===== src/rtl/register_bank_p.sv =====
// rtl/register_bank_p.sv - multi-port register bank with clear sequencer and write bypass
module register_bank_p #(
   parameter int DATA_W  = 32,
   parameter int ADDR_W  = 5,
   parameter int NRD     = 4,
   parameter int OUT_IDX = 6,
   parameter int BYPASS  = 1
) (
   input  logic                     clock,
   input  logic                     reset,
   input  logic                     wrEn,
   input  logic [ADDR_W-1:0]        addrW,
   input  logic [DATA_W-1:0]        data,
   input  logic [NRD*ADDR_W-1:0]    addrR,
   output logic [NRD*DATA_W-1:0]    readR,
   output logic [DATA_W-1:0]        regOUT,
   output logic                     busy,
   output logic                     wrDrop
);

   localparam int DEPTH = 2**ADDR_W;
   localparam logic [0:0] ST_CLEAR = 1'b0;
   localparam logic [0:0] ST_RUN   = 1'b1;
   localparam logic [ADDR_W-1:0] OUT_ADDR = ADDR_W'(OUT_IDX);

   logic [0:0]        r_state;
   logic [ADDR_W-1:0] r_clr_idx;
   logic [DATA_W-1:0] r_regs [DEPTH];
   logic [DATA_W-1:0] r_reg_out;
   logic              r_wr_drop;

   logic              w_busy;
   logic              w_wr_accept;
   logic              w_clear_last;
   logic [ADDR_W-1:0] w_rd_addr;

   // Reset drives the FSM straight to CLEAR, so busy asserts without waiting for a clock.
   assign w_busy       = (r_state == ST_CLEAR);
   assign w_wr_accept  = !w_busy && wrEn && (addrW != '0);
   assign w_clear_last = &r_clr_idx;

   // Clear sequencer: walk every entry once, then hand over to normal operation.
   always_ff @(posedge clock or negedge reset) begin
      if (!reset) begin
         r_state   <= ST_CLEAR;
         r_clr_idx <= '0;
      end else if (w_busy) begin
         r_clr_idx <= r_clr_idx + ADDR_W'(1);
         if (w_clear_last) begin
            r_state <= ST_RUN;
         end
      end
   end

   // Storage has no reset; the sequencer zeroes it, and busy masks reads until then.
   always_ff @(posedge clock) begin
      if (w_busy) begin
         r_regs[r_clr_idx] <= '0;
      end else if (w_wr_accept) begin
         r_regs[addrW] <= data;
      end
   end

   // Output tap mirrors the stored OUT_IDX value; drop flag reports writes refused during clear.
   always_ff @(posedge clock or negedge reset) begin
      if (!reset) begin
         r_reg_out <= '0;
         r_wr_drop <= 1'b0;
      end else begin
         r_wr_drop <= w_busy && wrEn;
         if (w_busy) begin
            r_reg_out <= '0;
         end else if (w_wr_accept && (addrW == OUT_ADDR)) begin
            r_reg_out <= data;
         end
      end
   end

   // Independent combinational read ports with optional same-cycle forwarding of write data.
   always_comb begin
      readR     = '0;
      w_rd_addr = '0;
      for (int k = 0; k < NRD; k++) begin
         w_rd_addr = addrR[k*ADDR_W +: ADDR_W];
         if (w_busy || (w_rd_addr == '0)) begin
            readR[k*DATA_W +: DATA_W] = '0;
         end else if ((BYPASS != 0) && wrEn && (addrW == w_rd_addr)) begin
            readR[k*DATA_W +: DATA_W] = data;
         end else begin
            readR[k*DATA_W +: DATA_W] = r_regs[w_rd_addr];
         end
      end
   end

   assign regOUT = r_reg_out;
   assign busy   = w_busy;
   assign wrDrop = r_wr_drop;

endmodule


===== config.mk =====
export PLATFORM = ihp-sg13g2
export DESIGN_NAME = register_bank_p
export DESIGN_NICKNAME = d
export VERILOG_FILES = /design/src/rtl/register_bank_p.sv
export SDC_FILE = /design/constraint.sdc
export NUM_CORES = 2
export LEC_CHECK = 0
export ABC_AREA = 1
export BUFFER_PORTS_ARGS = -buffer_cell sg13g2_buf_4
export CELL_PAD_IN_SITES_DETAIL_PLACEMENT = 1
export CELL_PAD_IN_SITES_GLOBAL_PLACEMENT = 1
export CORE_MARGIN = 22
export CORE_UTILIZATION = 43
export DETAILED_ROUTE_END_ITERATION = 6
export HOLD_SLACK_MARGIN = 0.08
export PLACE_DENSITY_LB_ADDON = 0.1
export SLEW_MARGIN = 10
export SYNTH_ARGS = -nofsm -noshare
export SYNTH_HDL_FRONTEND = slang
export SYNTH_SLANG_ARGS = --single-unit

===== constraint.sdc =====
create_clock -name clock -period 4.32 [get_ports clock]
set_input_delay 0.432 -clock clock [delete_from_list [all_inputs] [get_ports clock]]
set_output_delay 0.432 -clock clock [all_outputs]
set_load 0.01 [all_outputs]

Word-level counts from Yosys, hierarchy flattened

Memories as Yosys holds them, arrays and structs flattened.
Cells that the tools add are included.

Bits in registers: 39
Bits in latches: 0
RAM bits: 1,024
ROM bits: 0
Bits of input ports: 60
Output and inout port bits: 162
Word-level logic and storage cells: 51
Memories kept: 1

Add/sub/neg operators: 1
$mul: 0
Div/mod/pow operators: 0
Order comparisons: 0
Equal/unequal tests: 6
Shift-type cells: 0
Muxes and demuxes: 19
Bitwise logic cells: 1
Reduce and logical (&&, ||, !) cells: 19

Memories:

| name   | depth | width | read ports | clocked after memory_dff | wr ports | line | RTL |
|---|---|---|---|---|---|---|---|
| r_regs | 32    | 32    | 4          | 0                        | 1        | 28   | `logic [DATA_W-1:0] r_regs [DEPTH];` |

Operators by type and width:

| kind                                          | number |
|---|---|
| 2-to-1 mux 32 bit                             | 11 |
| OR reduction 32 bit                           | 1 |
| == test 5 bit                                 | 4 |
| logical NOT 5 bit                             | 4 |
| logical AND 1 bit                             | 8 |
| 2-to-1 mux 1 bit                              | 7 |
| adder 5 x 1 -> 5 bit, second input constant   | 1 |
| == test 5 x 3 -> 1 bit, second input constant | 1 |
| 2-to-1 mux 5 bit                              | 1 |
| AND reduction 5 bit                           | 1 |
| nonzero test 5 bit                            | 1 |
| logical OR 1 bit                              | 4 |
| != test 2 x 1 -> 1 bit, second input constant | 1 |
| inverter 1 bit                                | 1 |

Longest topological paths before layout

Depth in word-level cells: 7
Mapped depth: 17
Mapped depth without buffers: 10

Worst setup path before layout

Ideal clock, no wire load.

Path type: input to output
Start: in addrR[0]
End: out readR[16]
Data arrival time: 1,340 ps
Required time: 3,888 ps
Setup slack: 2,548 ps
Stages: 12
Cells stage by stage: buf_4 > inv_1 > buf_4 > buf_2 > buf_4 > buf_2 > nand3_1 > nand3_1 > nand3_1 > nand2_1 > nand2_1 > a21oi_1

Longest elaborated chain between the ends: 4
Elaborated cells on any way between the ends: 7
Those cells by class: eq/ne: 1; mux: 2; reduce/logical: 3; memory: 1

Ends and longest elaborated chain:

| item                                                              | line | RTL |
|---|---|---|
| start: declaration                                                | 14   | `input logic [NRD*ADDR_W-1:0] addrR,` |
| branches (longest 3 deep; another with memory read (32 x 32 bit)) | -    |  |
| 2-to-1 mux 32 bit *                                               | 85   | `if (w_busy \|\| (w_rd_addr == '0)) begin` |
| end: declaration                                                  | 15   | `output logic [NRD*DATA_W-1:0] readR,` |

Mark *: on every way between the ends.

Worst setup path after layout

Start: reg r_state
End: out readR[53]

Longest elaborated chain between the ends: 3

Ends and longest elaborated chain:

| item                     | line | RTL |
|---|---|---|
| start: declaration       | 26   | `logic [0:0] r_state;` |
| start signal: assignment | 45   | `r_state <= ST_CLEAR;` |
| start signal: assignment | 50   | `r_state <= ST_RUN;` |
| inverter 1 bit           | 38   | `assign w_busy = (r_state == ST_CLEAR);` |
| logical OR 1 bit         | 85   |  |
| 2-to-1 mux 32 bit        | 85   |  |

No other way between the ends.

==> results.cfg <==
[timing]
slew_headroom = 0.5411
hold_ws_ns = 0.2799
maxSlewViolCount = 0
drv_fanout = 6
min_period_ns = 3.868
tightest_slew_ns = 1.151
max_freq_mhz = 258.5
setup_viol = 0
tns_ns = 0
fin_crit_sh = 0.8954
rsz0062_at_grt = no
setup_slack_ns = 0.4518
hold_viol = 0
skew_ns = 0.01733

[logic_synthesis]
syn_area_per_cell_um2 = 11.01
yosys_warnings = 1
yosysSeqAreaShare = 0.3039
synth_common_cells = nand2_1, nand3_1, dfrbpq_1
synth_top_area_share = 0.3039
yosysTopAreaCell = dfrbpq_1
synth_seq_cells = 1063
synth_area_leaders = dfrbpq_1, nand2_1, nand3_1, buf_1, buf_8
netlist_instances = 15560
synth_flop_cell = dfrbpq_1
synth.distinct_cells = 27
syn_area_um2 = 171300
yosys.cell_count.top_type = nand2_1

[hold_path]
worstHoldPathType = in2reg

[floorplanning]
dieHeight_um = 675.3
start_util = 0.4329
n_tap_cell = 0
ios = 222
die-area_um2 = 456000
core_um2 = 395800
die_w_um = 675.3
row_count = 166

[power_and_ir_drop]
p_per_area_nw_per_um2 = 151.5
p_leak_nw = 11900
power_mw = 28.20
vdd_drop_max_uv = 11290

[route]
drc = 0
viasPerCell = 6.600
drtPass1Iterations = 5
metal2_length_mm = 309.4
ant_nets = 0
drtIter0Drc = 10360
wl_per_cell_um = 41.37
vias = 114100
wl_mm = 715.0
route.metal3.wl_mm = 323.8
metal4WireLength_mm = 76.01

[clock_tree]
cts_tree = built
cts_root_buffer = buf_16
clk_latency_ns = 0.46
clk_pin_slew_worst_paths_ns = 0.03
cts_setup_buffers = 0
holdBufCountCts = 17
clkSinkCount = 1063
post_cts_resized = 0
numCtsBuffers = 182
h-tree-depth = 5
cts.path.max_buffers = 4

[grt]
grt_pass1_wl_mm = 984.8
grtUsageTotal = 0.1956
grt_pass1_vias = 108300
grt_max_degree = 17
grt-ovfl-total = 0
antenna_found_initial = 16

[setup_path]
critPathArrivalTime_ns = 3.44
critical_path_class = reg2out
crit_fanout = 8
cp_data_required_time_ns = 3.89
crit_path_start_kind = flip-flop
crit_path_end_kind = output pin

[cells_and_area]
fin_util = 0.4702
design_area_um2 = 186100
drive_gt1_frac = 0.03725
fin_cells = 17290
fin_nets = 17320
area_delta_synth_final_pct = 8.597

[place]
post-place-ws_ns = 0.6003
routabilityCongestion = 0.5898
place_area_um2 = 177200
io_buffers = 221
hpwl_mm = 576.3
place_inst = 17060

[job]
cap_violations = 0

[outcome]
status = complete, but fails checks
violations = fanout limit
[layout by cell type, fill, tap and decap left out, types with 4 or more instances in the layout]
cell type and n:
nand2_1 6621, nand3_1 3519, buf_1 1826, dfrbpq_1 1063
tiehi 1024, inv_1 963, nor2_1 543, o21ai_1 540
a21oi_1 325, buf_4 237, buf_16 187, nor2b_1 126
buf_2 96, nand2_2 85, nor2_2 30, antennanp 21
nand2b_1 21, dlygate4sd3_1 19, xor2_1 6, nor3_1 6
xnor2_1 6, a22oi_1 5, inv_4 4
[power breakdown]
part / total (mW) / switching, mW / internal [mW]
Sequential: 14.0 / 0.209 / 13.8
Combinational: 4.27 / 3.07 / 1.20
Clock: 9.92 / 3.60 / 6.31
[kinds of logic (layout without fill, tap and decap cells)]
family | after synthesis | after routing | share of synthesized area
XOR/XNOR | 12 | 12 | 0.001017
other | 1 | 1045 | 0.00004236
AO/OA/AOI/OAI | 872 | 872 | 0.04628
buffers and inverters | 2657 | 3335 | 0.1431
flip-flops | 1063 | 1063 | 0.3039
AND/OR/NAND/NOR | 10960 | 10960 | 0.5056
[flip-flops by register name (all words and copies together) (netlist names)]
signal / cells
regOUT: 32
r_state: 1
r_clr_idx: 5
wrDrop: 1
r_regs: 1024
[final cells by class]
cell class,count,area (um^2)
fillers,31330,209700
multi-input cells,11840,94740
flip-flops and latches,1063,52080
repair buffers,2181,17940
clock buffers,187,8482
tie cells,1024,7432
inverters,966,5280
diodes,21,114.3
clock inverters,1,5.443
[routing by layer]
metal,global-route usage,share of wire
Metal5,0.002857,0.0081
Metal4,0.03476,0.11
Metal2,0.4354,0.43
Metal3,0.3220,0.45
[worst max-delay path: stages, from the launching register on]
cell and delay, ns:
dfrbpq_1 0.19, buf_1 0.43, inv_1 0.38, a21oi_1 0.79
buf_4 0.40, o21ai_1 0.09, a21oi_1 0.43, buf_4 0.24
[path summary, 6_finish.rpt]
check	start	endpoint	slack, ns	cells after the start
max	r_state	readR[53]	0.45	7
min	data[18]	r_regs[6][18]	0.28	3
max reg2reg	r_state	r_regs[12][0]	0.97	10
min reg2reg	r_regs[14][21]	r_regs[14][21]	0.28	2
max in group asynchronous	reset	regOUT[22]	2.82	4
min in group asynchronous	reset	regOUT[16]	0.59	2
Note: power is estimated with default switching activity, not from simulation.
